### src/rtl/scan_pkg.sv
// Shared types and constants for the raster-scan axis counters.
// Pure declarations: no latency, no flow control.
// The engine and top level instantiate the X/Y counters from these constants.
package scan_pkg;

    typedef enum logic [1:0] {
        IDLE = 2'd0,
        RUN  = 2'd1,
        DONE = 2'd2
    } axis_state_t;

    localparam int SCAN_WIDTH  = 12;
    localparam int NEAR_LEAD_X = 1;
    localparam int NEAR_LEAD_Y = 0;

endpackage

### src/rtl/scan_axis_counter.sv
// Per-axis position counter answering the raster engine's start/enable handshake.
// Latency: every output is registered and updates one cycle after the sampled inputs.
// Backpressure: enable low stalls the count; enable outside a run only flags overrun.
import scan_pkg::*;

module scan_axis_counter #(
    parameter int WIDTH     = SCAN_WIDTH,
    parameter int NEAR_LEAD = NEAR_LEAD_X
) (
    input  logic             clk,
    input  logic             rst,
    input  logic             start_i,
    input  logic             enable_i,
    input  logic [WIDTH-1:0] length_i,
    output logic [WIDTH-1:0] count_o,
    output logic             near_end_o,
    output logic             last_o,
    output logic             active_o,
    output logic             done_o,
    output logic             overrun_o
);

    localparam logic [WIDTH-1:0]        ONE    = WIDTH'(1);
    localparam logic signed [WIDTH+1:0] LEAD_S = (WIDTH+2)'(NEAR_LEAD + 1);

    axis_state_t      state_q, state_d;
    logic [WIDTH-1:0] count_q, count_d;
    logic [WIDTH-1:0] len_q, len_d;
    logic             near_q, near_d;
    logic             last_q, last_d;
    logic             active_q, active_d;
    logic             done_q, done_d;
    logic             overrun_q, overrun_d;

    logic [WIDTH-1:0] len_load;
    logic [WIDTH-1:0] count_inc;
    logic [WIDTH-1:0] len_m1;

    // Threshold len-1-NEAR_LEAD is evaluated two bits wider and signed so
    // runs shorter than the lead go negative instead of wrapping.
    function automatic logic near_at(input logic [WIDTH-1:0] cnt,
                                     input logic [WIDTH-1:0] len);
        logic signed [WIDTH+1:0] thr;
        thr = $signed({2'b00, len}) - LEAD_S;
        return $signed({2'b00, cnt}) >= thr;
    endfunction

    assign len_load  = (length_i == '0) ? ONE : length_i;
    assign count_inc = count_q + ONE;
    assign len_m1    = len_q - ONE;

    always_comb begin
        state_d   = state_q;
        count_d   = count_q;
        len_d     = len_q;
        near_d    = near_q;
        last_d    = last_q;
        active_d  = active_q;
        done_d    = 1'b0;
        overrun_d = overrun_q;

        if (start_i) begin
            // A start on the last enabled position is the seamless wrap: no done.
            state_d   = RUN;
            count_d   = '0;
            len_d     = len_load;
            near_d    = near_at('0, len_load);
            last_d    = (len_load == ONE);
            active_d  = 1'b1;
            overrun_d = 1'b0;
        end else begin
            case (state_q)
                RUN: begin
                    if (enable_i) begin
                        if (count_q == len_m1) begin
                            state_d  = DONE;
                            near_d   = 1'b0;
                            last_d   = 1'b0;
                            active_d = 1'b0;
                            done_d   = 1'b1;
                        end else begin
                            count_d = count_inc;
                            near_d  = near_at(count_inc, len_q);
                            last_d  = (count_inc == len_m1);
                        end
                    end
                end
                IDLE, DONE: begin
                    if (enable_i) begin
                        overrun_d = 1'b1;
                    end
                end
                default: begin
                    state_d = IDLE;
                end
            endcase
        end
    end

    always_ff @(posedge clk) begin
        if (rst) begin
            state_q   <= IDLE;
            count_q   <= '0;
            len_q     <= ONE;
            near_q    <= 1'b0;
            last_q    <= 1'b0;
            active_q  <= 1'b0;
            done_q    <= 1'b0;
            overrun_q <= 1'b0;
        end else begin
            state_q   <= state_d;
            count_q   <= count_d;
            len_q     <= len_d;
            near_q    <= near_d;
            last_q    <= last_d;
            active_q  <= active_d;
            done_q    <= done_d;
            overrun_q <= overrun_d;
        end
    end

    assign count_o    = count_q;
    assign near_end_o = near_q;
    assign last_o     = last_q;
    assign active_o   = active_q;
    assign done_o     = done_q;
    assign overrun_o  = overrun_q;

endmodule

### config.mk
export PLATFORM = asap7
export DESIGN_NAME = scan_axis_counter
export DESIGN_NICKNAME = d
export VERILOG_FILES = /design/src/rtl/scan_pkg.sv /design/src/rtl/scan_axis_counter.sv
export SDC_FILE = /design/constraint.sdc
export NUM_CORES = 1
export LEC_CHECK = 0
export BUFFER_PORTS_ARGS = -buffer_cell BUFx2_ASAP7_75t_R
export CAP_MARGIN = 15
export CORE_ASPECT_RATIO = 0.75
export CORE_MARGIN = 2
export CORE_UTILIZATION = 40
export CORNER = TC
export DETAILED_ROUTE_END_ITERATION = 16
export GPL_TIMING_DRIVEN = 0
export PLACE_DENSITY_LB_ADDON = 0.25
export SETUP_SLACK_MARGIN = 50.0
export SYNTH_ARGS = -nofsm -noshare
export SYNTH_HDL_FRONTEND = slang
export SYNTH_SLANG_ARGS = --single-unit
### constraint.sdc
# times in ps, capacitances in fF
create_clock -name clk -period 530 [get_ports clk]
set_input_delay 26.5 -clock clk [delete_from_list [all_inputs] [get_ports clk]]
set_output_delay 26.5 -clock clk [all_outputs]
set_load 3 [all_outputs]
==> results by stage, run 1 <==
STA:
- Dividing the final minimum period by the clock period gives 0.7812.
- The final setup skew is 3.406 ps.
- The final hold violation count was 0.
- Counting I/O delays and the setup requirement, the final critical path takes 414.1 ps.
- The total negative slack for setup checks is 0 ps.
- Setup repair after global routing left no endpoint under its margin.
- In the post-route analysis, the smallest setup slack over all paths is 115.9 ps.
- The worst pin sits at a relative slew slack of 0.7348.
- The actual transition at the worst max-transition pin is 84.87 ps.
- The maximum frequency from static timing analysis is 2415 MHz.
- Setup violations remaining at the end of the flow were counted as 0.
- The final max-slew violation count is 0.

GRT:
- The first global-routing pass estimated 1260 microns of wire.
- The global router's overall resource usage is 0.04892.
- Entering global routing, the biggest net connects 11 pins.
- The number of global-route vias before repair is 2,528.
- The total overflow reported by the global router is 0.

Floorplanning:
- The row count is 31.
- The effective utilization at floorplan is 0.4138.
- The horizontal extent of the die is 15.47 microns.
- The number of primary I/O pins is 33.
- The die height is 12.60 microns.
- The core outline area is 95.37 sq um.
- The die covers 194.9 sq um.

Critical path:
- The worst-path cell with the longest stage delay is DFFHQNx1_ASAP7_75t_R.
- In this design, the largest share of critical-path delay is due to simple AND/OR/NAND/NOR gates.
- The largest stage delay on the critical path is 56 ps.
- The startpoint class of the critical path is a flop.
- The data arrival time at the worst-slack endpoint is 458 ps.
- In this run the worst path has a maximum fanout of 10.
- The critical path start-end classification is flop to flop.
- The sum of buffers and inverters on the critical path is 2.
- Traced cell by cell, the critical path runs through BUFx6f > AND5x2 > AND4x1 > XNOR2x2 > XNOR2x2 > AND5x2 > OR2x6 > BUFx2 > OA211x2.
- At the worst endpoint, the required time is 573 ps.
- The worst setup path is captured at a flop.

Routing:
- Wire segments on M4 add up to 59 microns in the final route.
- For this block, wires on M2 add up to 387 microns.
- The total vias in the final route is 2,817.
- In this run the remaining antenna-violating nets after routing total 0.
- The iteration count of the initial detailed-routing pass is 3.
- The DRC marker count from the first detailed-route iteration is 78.
- The total wire length after detailed routing is 800 microns.
- The routed wire length on M3 is 337 microns.
- The routed via count divided by cell count is 6.788.
- The detailed-route wire length per cell is 1.928 microns.
- For this run, design rule violations remaining after detail routing come to 0.

Yosys:
- The number of synthesis warnings is 1.
- The mean instance size in the synthesized netlist is 0.1257 sq um.
- Sorting the synthesized cells by area gives the leading types as DFFHQNx1_ASAP7_75t_R (23%), XNOR2x2_ASAP7_75t_R (13%), OA211x2_ASAP7_75t_R (7.1%), NAND2x1_ASAP7_75t_R (6.9%), XOR2x2_ASAP7_75t_R (5.3%).
- Of the post-synthesis cell area, the dominant cell type holds 0.2290.
- Counting every instance in the synthesized netlist gives 314.
- The share of the yosys chip area belonging to registers is 0.2290.
- The post-synthesis cell type with the largest combined area is DFFHQNx1_ASAP7_75t_R.
- The synthesized-area fraction occupied by ao, oa, aoi and oai cells was 0.2002.
- Of the total synthesized cell area, the portion taken by full adders, half adders and majority gates is 0.003325.
- The synthesized flop and latch total is 31.
- After synthesis, the largest family of logic cells by area is simple AND/OR/NAND/NOR gates.
- The mapped netlist covers 39.47 sq um.
- The post-synthesis net count is 330.
- The number of unique standard cell types used by synthesis is 40.
- Of the total synthesized cell area, the portion taken by XOR and XNOR cells is 0.1873.
- The post-synthesis simple-gate area fraction is 0.2870.

Clock tree:
- The number of sinks handled by clock tree synthesis is 31.
- The number of setup buffers added after CTS is 0.
- The clock slew at the register clock pins of the worst setup and hold paths is 22 ps.
- The tree is rooted in a BUFx4_ASAP7_75t_R.
- The latest clock arrival within the worst-skew pair is 55 ps.
- The total of hold buffers inserted after clock tree synthesis is 1.
- The TritonCTS clock tree is built.
- Counting along the longest clock path gives a buffer depth of 2.
- The count of cells resized by post-cts repair is 0.
- Buffers inserted during clock tree synthesis total 5.
- The maximum level of the CTS H-tree is 2.

Layout:
- Once layout is complete, the utilization of the core stands at 0.4689.
- The antenna cell count is 0.
- At the end of the flow, the number of nets in the layout was 368.
- Summing all flip-flop and latch instances after layout gives 9.040 sq um.
- The count of cells in the finished layout, fillers not included, comes to 415.
- Summing all multi-input logic gate instances after layout gives 26.75 sq um.
- From synthesis to final layout, the design area changed by 13.30%.
- In the final layout, the share of cells above drive strength 1 is 0.4759.
- The fill cell instance count of the final layout is 498.

Power and ir drop:
- The leakage power of the design is 41.25 nW.
- The worst-case vdd ir drop is 1.559 mV.
- Dividing total power by cell area gives a power density of 4576 nW/um^2.

Place:
- The count of port buffers added during placement is 30.
- After detailed placement, the design holds a cell count of 406.
- Timing analysis after detailed placement gives a worst setup slack of 116.5 ps.
- At the end of routability-driven placement, the weighted congestion stood at 0.5742.
- Summed over all nets, the half-perimeter wirelength after detailed placement is 645.9 microns.

Status:
- The run finished with clean final reports.

Run:
- The number of max-cap violations is 0.

Min path:
- The tightest min-delay check is of the input port to flop type.
[placed cells by master (no fill, tap or decap), types with 3 or more instances in the layout]
cell type / n
BUFx3_ASAP7_75t_R: 3
OR5x1_ASAP7_75t_R: 3
AOI211x1_ASAP7_75t_R: 3
OAI21x1_ASAP7_75t_R: 10
OR4x1_ASAP7_75t_R: 9
AND5x1_ASAP7_75t_R: 4
INVx1_ASAP7_75t_R: 30
AO21x1_ASAP7_75t_R: 12
XOR2x2_ASAP7_75t_R: 13
NAND2x1_ASAP7_75t_R: 31
AND4x1_ASAP7_75t_R: 10
NOR2x1_ASAP7_75t_R: 5
XNOR2x2_ASAP7_75t_R: 32
BUFx4_ASAP7_75t_R: 5
OA21x2_ASAP7_75t_R: 4
DFFHQNx1_ASAP7_75t_R: 31
AND3x1_ASAP7_75t_R: 16
BUFx6f_ASAP7_75t_R: 3
AND2x2_ASAP7_75t_R: 12
BUFx2_ASAP7_75t_R: 47
OA211x2_ASAP7_75t_R: 24
OR2x2_ASAP7_75t_R: 7
OR3x1_ASAP7_75t_R: 10
BUFx4f_ASAP7_75t_R: 4
[logic make-up after synthesis]
group | Yosys count
xor gates and xnor gates | 46
DFF | 31
and+or+nand+nor | 115
adders and majority gates | 1
buffers and inverters | 55
AOI/OAI and AO/OA | 66
[report_power, final]
group / switching (W) / internal, W
logic: 0.0000285 / 0.0000332
clock network: 0.0000262 / 0.0000426
registers: 0.00000225 / 0.0000717
[registers in the layout, summed over array words and instances, names as in the netlist]
register / flops
count_o: 12
overrun_o: 1
len_q: 12
state_q: 2
active_o: 1
near_end_o: 1
done_o: 1
last_o: 1
[synthesized netlist by cell type]
cell type,number
AOI21x1_ASAP7_75t_R,2
AND3x1_ASAP7_75t_R,16
BUFx6f_ASAP7_75t_R,3
BUFx3_ASAP7_75t_R,3
OAI21x1_ASAP7_75t_R,10
OR5x1_ASAP7_75t_R,3
XNOR2x1_ASAP7_75t_R,1
AND5x2_ASAP7_75t_R,2
OA31x2_ASAP7_75t_R,1
AOI211x1_ASAP7_75t_R,3
AND2x2_ASAP7_75t_R,12
OR2x6_ASAP7_75t_R,1
BUFx2_ASAP7_75t_R,16
BUFx4f_ASAP7_75t_R,2
MAJx2_ASAP7_75t_R,1
OA22x2_ASAP7_75t_R,2
XNOR2x2_ASAP7_75t_R,32
OA21x2_ASAP7_75t_R,4
OR2x2_ASAP7_75t_R,7
AO211x2_ASAP7_75t_R,2
XOR2x2_ASAP7_75t_R,13
OA211x2_ASAP7_75t_R,24
OR4x1_ASAP7_75t_R,9
AO22x1_ASAP7_75t_R,2
OR3x2_ASAP7_75t_R,1
NAND2x1_ASAP7_75t_R,31
OR3x1_ASAP7_75t_R,10
AND4x1_ASAP7_75t_R,10
NOR3x1_ASAP7_75t_R,2
DFFHQNx1_ASAP7_75t_R,31
AO21x2_ASAP7_75t_R,1
BUFx12f_ASAP7_75t_R,1
AO21x1_ASAP7_75t_R,12
AO32x1_ASAP7_75t_R,2
NOR2x1_ASAP7_75t_R,5
NAND3x1_ASAP7_75t_R,1
AND2x4_ASAP7_75t_R,1
OAI22x1_ASAP7_75t_R,1
INVx1_ASAP7_75t_R,30
AND5x1_ASAP7_75t_R,4
[stage by stage]
| step | hold WS, ps | cell area, sq um | total power, W |
|---|---|---|---|
| floorplan | 45.64 | 39.47 | 0.0001300 |
| global placement | 55.26 | 43.46 | 0.0001379 |
| detailed placement | 55.73 | 43.46 | 0.0001383 |
| CTS | 1.717 | 44.72 | 0.0002054 |
| global route | 0.5322 | 44.72 | 0.0002105 |
| finish | 2.185 | 44.72 | 0.0002046 |
[layer usage]
layer	track usage	share of wire	vias to the layer above
M4	0.01691	0.074	19
M6	0	0	0
M3	0.08718	0.42	98
M5	0.009532	0.019	0
M7	0	0	-
M1	-	-	1162
M2	0.1239	0.48	1538
[area by class of cell]
cell class | count | area share
repair buffers | 31 | 0.05054
multi-input cells | 228 | 0.5983
well taps | 62 | 0.04043
plain buffers | 25 | 0.05282
inverters | 30 | 0.02934
flip-flops and latches | 31 | 0.2022
clock buffers | 8 | 0.02641
[final timing paths]
| path | start | end | slack (ps) | cells past startpoint |
|---|---|---|---|---|
| worst max-delay path | len_q[4]$_SDFFE_PP0P_ | count_o[11]$_SDFFE_PP0P_ | 116 | 9 |
| worst min-delay path | length_i[9] | len_q[9]$_SDFFE_PP0P_ | 2 | 2 |
| worst max register to register | len_q[4]$_SDFFE_PP0P_ | count_o[11]$_SDFFE_PP0P_ | 116 | 9 |
| worst min register to register | active_o$_SDFFE_PP0P_ | active_o$_SDFFE_PP0P_ | 69 | 2 |
No activity file was read; power rests on OpenSTA's default activity.
==> run 2: changes to the inputs <==
Clock period 530 ps to 425 ps, I/O delays scaled along.
==> results by stage, run 2 (same netlist as run 1, synthesis figures left out) <==
Routing:
- The routed via count divided by cell count is 6.677 (-1.6%).
- The count of unresolved DRC violations after routing was 0 (unchanged).
- The total wire length after detailed routing is 876 microns (+9.5%).
- The residual antenna-violating net count after detailed routing is 0 (unchanged).
- The total vias in the final route is 3,078 (+9.3%).
- The iteration count of the initial detailed-routing pass was 4 (+1).
- The DRC marker count from the first detailed-route iteration is 66 (-15%).
- The detailed-route wire length per cell is 1.900 microns (-1.4%).

Layout:
- The fraction of final layout cells with drive strength greater than 1 is 0.5614 (+0.08548).
- The final standard cell count with taps included and fillers excluded is 461 (+11%).
- The final-stage net count is 414 (+13%).
- The antenna cell count is 0 (unchanged).
- Leaving out fill and tap cells, the most frequent cells in the layout are BUFx2_ASAP7_75t_R (55), BUFx3_ASAP7_75t_R (37), XNOR2x2_ASAP7_75t_R (32), DFFHQNx1_ASAP7_75t_R (31), INVx1_ASAP7_75t_R (30).
- Compared with the post-synthesis result, the final layout area differs by 26.34%.
- The leading cell type in the layout, fill and taps excluded is BUFx2_ASAP7_75t_R.

Critical path:
- The startpoint class of the critical path is a flop.
- The data arrival time at the worst-slack endpoint is 422 ps (-35 ps).
- The biggest fanout along the worst timing path is 11 (+1).
- The critical path is of the flop to flop type.
- The worst-path cell with the longest stage delay is DFFHQNx1_ASAP7_75t_R.
- The sum of buffers and inverters on the critical path is 2 (unchanged).
- The largest stage delay on the critical path was 55 ps (about the same).
- The data required time of the worst path is 469 ps (-104 ps).
- The element type at the critical path end is a flop.
- The count of cells along the worst register-to-register path is 10 (+1).
- On the critical path the largest part of the delay comes from simple AND/OR/NAND/NOR gates.
- Traced cell by cell, the critical path runs through BUFx6f > AND5x2 > AND4x1 > AND4x1 > XNOR2x2 > AND5x2 > OR2x6 > BUFx12f > OAI21x1 > OA211x2.
- The worst register-to-register path ends at count_o[1]$_SDFFE_PP0P_.
- The launch instance of the worst register-to-register path is len_q[1]$_SDFFE_PP0P_.
- The setup slack of the most critical reg-to-reg path was 47 ps (-69 ps).

Floorplanning:
- The horizontal extent of the die is 15.47 microns (unchanged).
- The effective utilization at floorplan came to 0.4138 (unchanged).
- The die height is 12.60 microns (unchanged).
- The number of primary I/O pins came to 33 (unchanged).
- The floorplan die area is 194.9 sq um (unchanged).
- The core outline area was 95.37 sq um (unchanged).
- The row count is 31 (unchanged).

GRT:
- The global router's overall resource usage is 0.05321 (+0.004297).
- The number of global-route vias before repair came to 2,759 (+9.1%).
- The total overflow reported by the global router was 0 (unchanged).
- The global-route wire length before repair was 1368 microns (+8.6%).
- The pin count of the biggest net entering global routing came to 12 (+1).

Clock tree:
- The latest clock arrival within the worst-skew pair is 55 ps (about the same).
- The TritonCTS clock tree is built.
- The largest buffer count on any clock path came to 2 (unchanged).
- The number of sinks handled by clock tree synthesis is 31 (unchanged).
- The number of buffers added by the clock tree synthesis step was 5 (unchanged).
- The clock slew at the register clock pins of the worst setup and hold paths is 21 ps (about the same).
- The maximum level of the CTS H-tree came to 2 (unchanged).
- The root buffer cell is BUFx4_ASAP7_75t_R.

STA:
- The final hold violation count is 0 (unchanged).
- The minimum period implied by the final worst setup slack was 378.2 ps (-35.88 ps).
- The maximum frequency from static timing analysis was 2644 MHz (+9.5%).
- The final setup skew came to 3.539 ps (+0.1334 ps).
- The total negative slack for setup checks was 0 ps (unchanged).
- The final max-slew violation count came to 0 (unchanged).
- The setup-violating endpoint count in the final report is 0 (unchanged).
- The ratio of final minimum period to clock period came to 0.8898 (+0.1086).
- The actual transition at the worst max-transition pin is 85.55 ps (+0.6848 ps).
- The final-layout worst hold slack is 1.722 ps (-0.4634 ps).
- The headroom to the max-slew limit came to 0.7326 (-0.002140).
- Setup repair after global routing could not meet its margin everywhere.

Place:
- The count of port buffers added during placement is 30 (unchanged).
- The estimated wirelength of the detail-placed design is 650 microns (+0.63%).
- The routability congestion estimate was 0.5690 (-0.91%).
- The instance count after placement with tap cells included came to 406 (unchanged).

Power and ir drop:
- The leakage power of the design came to 49.81 nW (+21%).
- The power per cell area was 5353 nW/um^2 (+17%).
- The worst-case vdd ir drop is 1.622 mV (+4.0%).

Min path:
- In this run the worst hold path is classified as input port to flop.
- The hold path depth was 2 (unchanged).
- The endpoint of the worst hold-timing path is len_q[1]$_SDFFE_PP0P_.
- The startpoint of the tightest hold check path is length_i[1].

Status:
- The flow ran to the end, and the final reports show no timing, DRC or antenna violations.

Run:
- The number of max-cap violations is 0 (unchanged).
-- run 2: changes by cell type in the layout (fill, tap and decap cells not counted), sizes merged --
| cell | change |
|---|---|
| AND5 | +1 |
| BUF | +45 |
-- run 2: cell type report --
class / instances / area [sq um]
repair buffers: 76 / 6.211
flip-flops and latches: 31 / 9.040
well taps: 62 / 1.808
inverters: 30 / 1.312
multi-input cells: 229 / 27.73
fillers: 515 / 45.50
plain buffers: 25 / 2.581
clock buffers: 8 / 1.181
-- run 2: where the power goes --
group	switching, W	internal [W]
logic	0.0000392	0.0000497
clock network	0.0000326	0.0000532
registers	0.00000274	0.0000895
-- run 2: worst max-delay path by stage --
stage,startpoint,to,depth (start not counted)
after floorplan,len_q[1]$_SDFFE_PP0P_,count_o[10]$_SDFFE_PP0P_,9
after global placement,len_q[1]$_SDFFE_PP0P_,count_o[11]$_SDFFE_PP0P_,9
after detailed placement,len_q[1]$_SDFFE_PP0P_,count_o[11]$_SDFFE_PP0P_,9
after CTS,len_q[4]$_SDFFE_PP0P_,count_o[1]$_SDFFE_PP0P_,10
after global routing,len_q[4]$_SDFFE_PP0P_,count_o[7]$_SDFFE_PP0P_,10
final,len_q[1]$_SDFFE_PP0P_,count_o[1]$_SDFFE_PP0P_,10
-- run 2: worst reg2reg max path: stages, from the launching register on --
cell and delay [ps]:
DFFHQNx1_ASAP7_75t_R 55, BUFx6f_ASAP7_75t_R 26, AND5x2_ASAP7_75t_R 42, AND4x1_ASAP7_75t_R 37, AND4x1_ASAP7_75t_R 35, XNOR2x2_ASAP7_75t_R 40
AND5x2_ASAP7_75t_R 33, OR2x6_ASAP7_75t_R 33, BUFx12f_ASAP7_75t_R 27, OAI21x1_ASAP7_75t_R 12, OA211x2_ASAP7_75t_R 27
-- run 2: repair_timing --
action / CTS / global route
pin swaps: 19 / 19
gates cloned: 2 / 0
resized for setup: 17 / 2
hold endpoints to repair: 12 / 1
setup buffers: 27 / 6
endpoints found under the setup margin: 14 / 13
hold buffers: 11 / 1
-- run 2: stage by stage --
step                total power (W)  setup slack [ps]  instance area, sq um    util
floorplan                 0.0001624             43.32                 39.51       -
global placement          0.0001723             17.80                 43.51  0.4562
detailed placement        0.0001728             17.72                 43.51  0.4562
CTS                       0.0002655             45.77                 49.08  0.5146
global route              0.0002744             39.36                 49.86  0.5229
finish                    0.0002669             46.83                 49.86  0.5229
-- run 2: layer usage --
| layer | global-route usage | wire length (microns) | vias to the layer above |
|---|---|---|---|
| M7 | 0 | 0 | - |
| M6 | 0 | 0 | 0 |
| M1 | - | - | 1257 |
| M2 | 0.1323 | 390 | 1642 |
| M4 | 0.02089 | 84 | 22 |
| M3 | 0.09713 | 390 | 157 |
| M5 | 0.007667 | 11 | 0 |
==> run 3: changes to the inputs <==
Settings changed: RECOVER_POWER set to 50.
==> results by stage, run 3 (same netlist as run 1, synthesis figures left out) <==
Place:
- The instance count after placement with tap cells included is 406 (unchanged).
- The count of port buffers added during placement came to 30 (unchanged).
- The estimated wirelength of the detail-placed design is 650 microns (unchanged).
- The routability congestion estimate is 0.5690 (unchanged).

Critical path:
- The critical path goes through BUFx6f > AND5x2 > AND4x1 > AND4x1 > XNOR2x2 > AND5x2 > OR2x6 > BUFx12f > OAI21x1 > OA211x2.
- The kind of cell adding the most delay to the critical path is simple AND/OR/NAND/NOR gates.
- The critical path start-end classification is flop to flop.
- The sum of buffers and inverters on the critical path is 2 (unchanged).
- The worst setup path is launched from a flop.
- The biggest fanout along the worst timing path is 11 (unchanged).
- The worst-path cell with the longest stage delay is DFFHQNx1_ASAP7_75t_R.
- STA classifies the critical path endpoint as a flop.
- The largest stage delay on the critical path was 55 ps (about the same).
- The data required time of the worst path came to 469 ps (about the same).
- The data arrival time at the worst-slack endpoint came to 422 ps (about the same).

Floorplanning:
- The effective utilization at floorplan is 0.4138 (unchanged).
- The core outline area is 95.37 sq um (unchanged).
- The number of primary I/O pins is 33 (unchanged).
- The floorplan die area is 194.9 sq um (unchanged).
- The die height is 12.60 microns (unchanged).
- The horizontal extent of the die was 15.47 microns (unchanged).
- The row count is 31 (unchanged).

Clock tree:
- The largest buffer count on any clock path came to 2 (unchanged).
- The TritonCTS clock tree is built.
- The number of sinks handled by clock tree synthesis is 31 (unchanged).
- The root buffer cell is BUFx4_ASAP7_75t_R.
- The clock slew at the register clock pins of the worst setup and hold paths came to 21 ps (about the same).
- The maximum level of the CTS H-tree is 2 (unchanged).
- The latest clock arrival within the worst-skew pair came to 55 ps (about the same).
- The number of buffers added by the clock tree synthesis step is 5 (unchanged).

Power and ir drop:
- The proportion of power drawn by the clock network was 0.321 (about the same).
- The power share of the sequential group is 0.345 (about the same).
- The net switching component of the power is 0.00007460 W (about the same).
- The switching power share of the total is 0.2795 (about the same).
- The worst-case vdd ir drop is 1.622 mV (about the same).
- The relative contribution of combinational cells to total power was 0.333 (about the same).
- The cell-internal power came to 0.0001922 W (about the same).
- The leakage power of the design came to 49.60 nW (-0.41%).
- The power per cell area is 5357 nW/um^2 (about the same).

GRT:
- The total overflow reported by the global router is 0 (unchanged).
- The number of global-route vias before repair is 2,759 (unchanged).
- The global-route wire length before repair came to 1368 microns (unchanged).
- The global router's overall resource usage is 0.05321 (unchanged).
- The pin count of the biggest net entering global routing is 12 (unchanged).

Layout:
- The final-stage net count is 414 (unchanged).
- The leading cell type in the layout, fill and taps excluded is BUFx2_ASAP7_75t_R.
- The antenna cell count is 0 (unchanged).
- The area occupied by registers is 9.040 sq um (unchanged).
- The synthesis-to-layout area growth is 26.23% (about the same).
- In the layout the commonest cells are BUFx2_ASAP7_75t_R (58), BUFx3_ASAP7_75t_R (34), XNOR2x2_ASAP7_75t_R (32), DFFHQNx1_ASAP7_75t_R (31), INVx1_ASAP7_75t_R (30).
- The multi-input gate area in the final layout is 27.73 sq um (unchanged).
- The fraction of final layout cells with drive strength greater than 1 was 0.5614 (unchanged).
- The fill cell instance count of the final layout is 514 (-0.19%).
- The final standard cell count with taps included and fillers excluded is 461 (unchanged).

Min path:
- The path class of the tightest hold or removal check is input port to flop.

Routing:
- The routed via count divided by cell count was 6.677 (unchanged).
- The residual antenna-violating net count after detailed routing came to 0 (unchanged).
- The iteration count of the initial detailed-routing pass is 4 (unchanged).
- The total vias in the final route was 3,078 (unchanged).
- The count of unresolved DRC violations after routing is 0 (unchanged).
- The detailed-route wire length per cell came to 1.900 microns (unchanged).
- The routed wire length on M3 is 390 microns (unchanged).
- The M4 routed wirelength was 84 microns (unchanged).
- The DRC marker count from the first detailed-route iteration was 65 (-1.5%).
- The wire length the detailed router placed on M2 came to 390 microns (unchanged).
- After detailed routing, no signal wire sits above M5.
- The total wire length after detailed routing was 876 microns (unchanged).

STA:
- The headroom to the max-slew limit is 0.7326 (unchanged).
- The total negative slack for setup checks is 0 ps (unchanged).
- The minimum period implied by the final worst setup slack was 378.2 ps (+0.0002000 ps).
- The ratio of final minimum period to clock period is 0.8898 (about the same).
- The final hold violation count is 0 (unchanged).
- Setup repair after global routing could not meet its margin everywhere.
- The final max-slew violation count is 0 (unchanged).
- The actual transition at the worst max-transition pin was 85.55 ps (unchanged).
- The maximum frequency from static timing analysis is 2644 MHz (about the same).
- The setup-violating endpoint count in the final report came to 0 (unchanged).
- The final setup skew is 3.539 ps (unchanged).

Run:
- The number of max-cap violations is 0 (unchanged).

Status:
- The flow ran to the end, and the final reports show no timing, DRC or antenna violations.
## run 3: repair_timing
action | CTS | global route
endpoints found under the setup margin | 14 | 13
setup buffers | 27 | 6
pin swaps | 19 | 19
cloned | 2 | 0
gates resized for setup | 17 | 2
hold endpoints to repair | 12 | 1
hold buffers | 11 | 1
## run 3: cell type report
cell class                      instances  area share
Multi-Input combinational cell        229      0.5566
Sequential cell                        31      0.1814
Timing Repair Buffer                   76      0.1244
Buffer                                 25     0.05121
Tap cell                               62     0.03629
Inverter                               30     0.02634
Clock buffer                            8     0.02370
## run 3: power by group through the flow
stage	Combinational (W)	Clock [W]	Sequential [W]
floorplan	0.0000670	0	0.0000954
global placement	0.0000765	0	0.0000958
detailed placement	0.0000770	0	0.0000958
CTS	0.0000867	0.0000866	0.0000922
global route	0.0000927	0.0000893	0.0000924
finish	0.0000889	0.0000858	0.0000922
## run 3: path summary, 6_finish.rpt
path	startpoint	endpoint	slack, ps	depth (start not counted)
hold / removal	length_i[1]	len_q[1]$_SDFFE_PP0P_	2	2
hold reg to reg	active_o$_SDFFE_PP0P_	active_o$_SDFFE_PP0P_	70	2
setup / recovery	len_q[1]$_SDFFE_PP0P_	count_o[1]$_SDFFE_PP0P_	47	10
setup reg to reg	len_q[1]$_SDFFE_PP0P_	count_o[1]$_SDFFE_PP0P_	47	10
## run 3: metal layers
metal	track usage	up-vias
M1	-	1257
M4	0.02089	22
M2	0.1323	1642
M5	0.007667	0
M3	0.09713	157
M6	0	0
M7	0	-
## run 3: metrics by stage
step                hold WS [ps]  area [sq um]  total power, W  utilization  setup slack, ps
floorplan                  40.39         39.51       0.0001624            -            43.32
global placement           50.24         43.51       0.0001723       0.4562            17.80
detailed placement         50.13         43.51       0.0001728       0.4562            17.72
CTS                       0.6501         49.08       0.0002655       0.5146            45.77
global route              0.4572         49.82       0.0002743       0.5224            39.36
finish                     1.722         49.82       0.0002669       0.5224            46.83
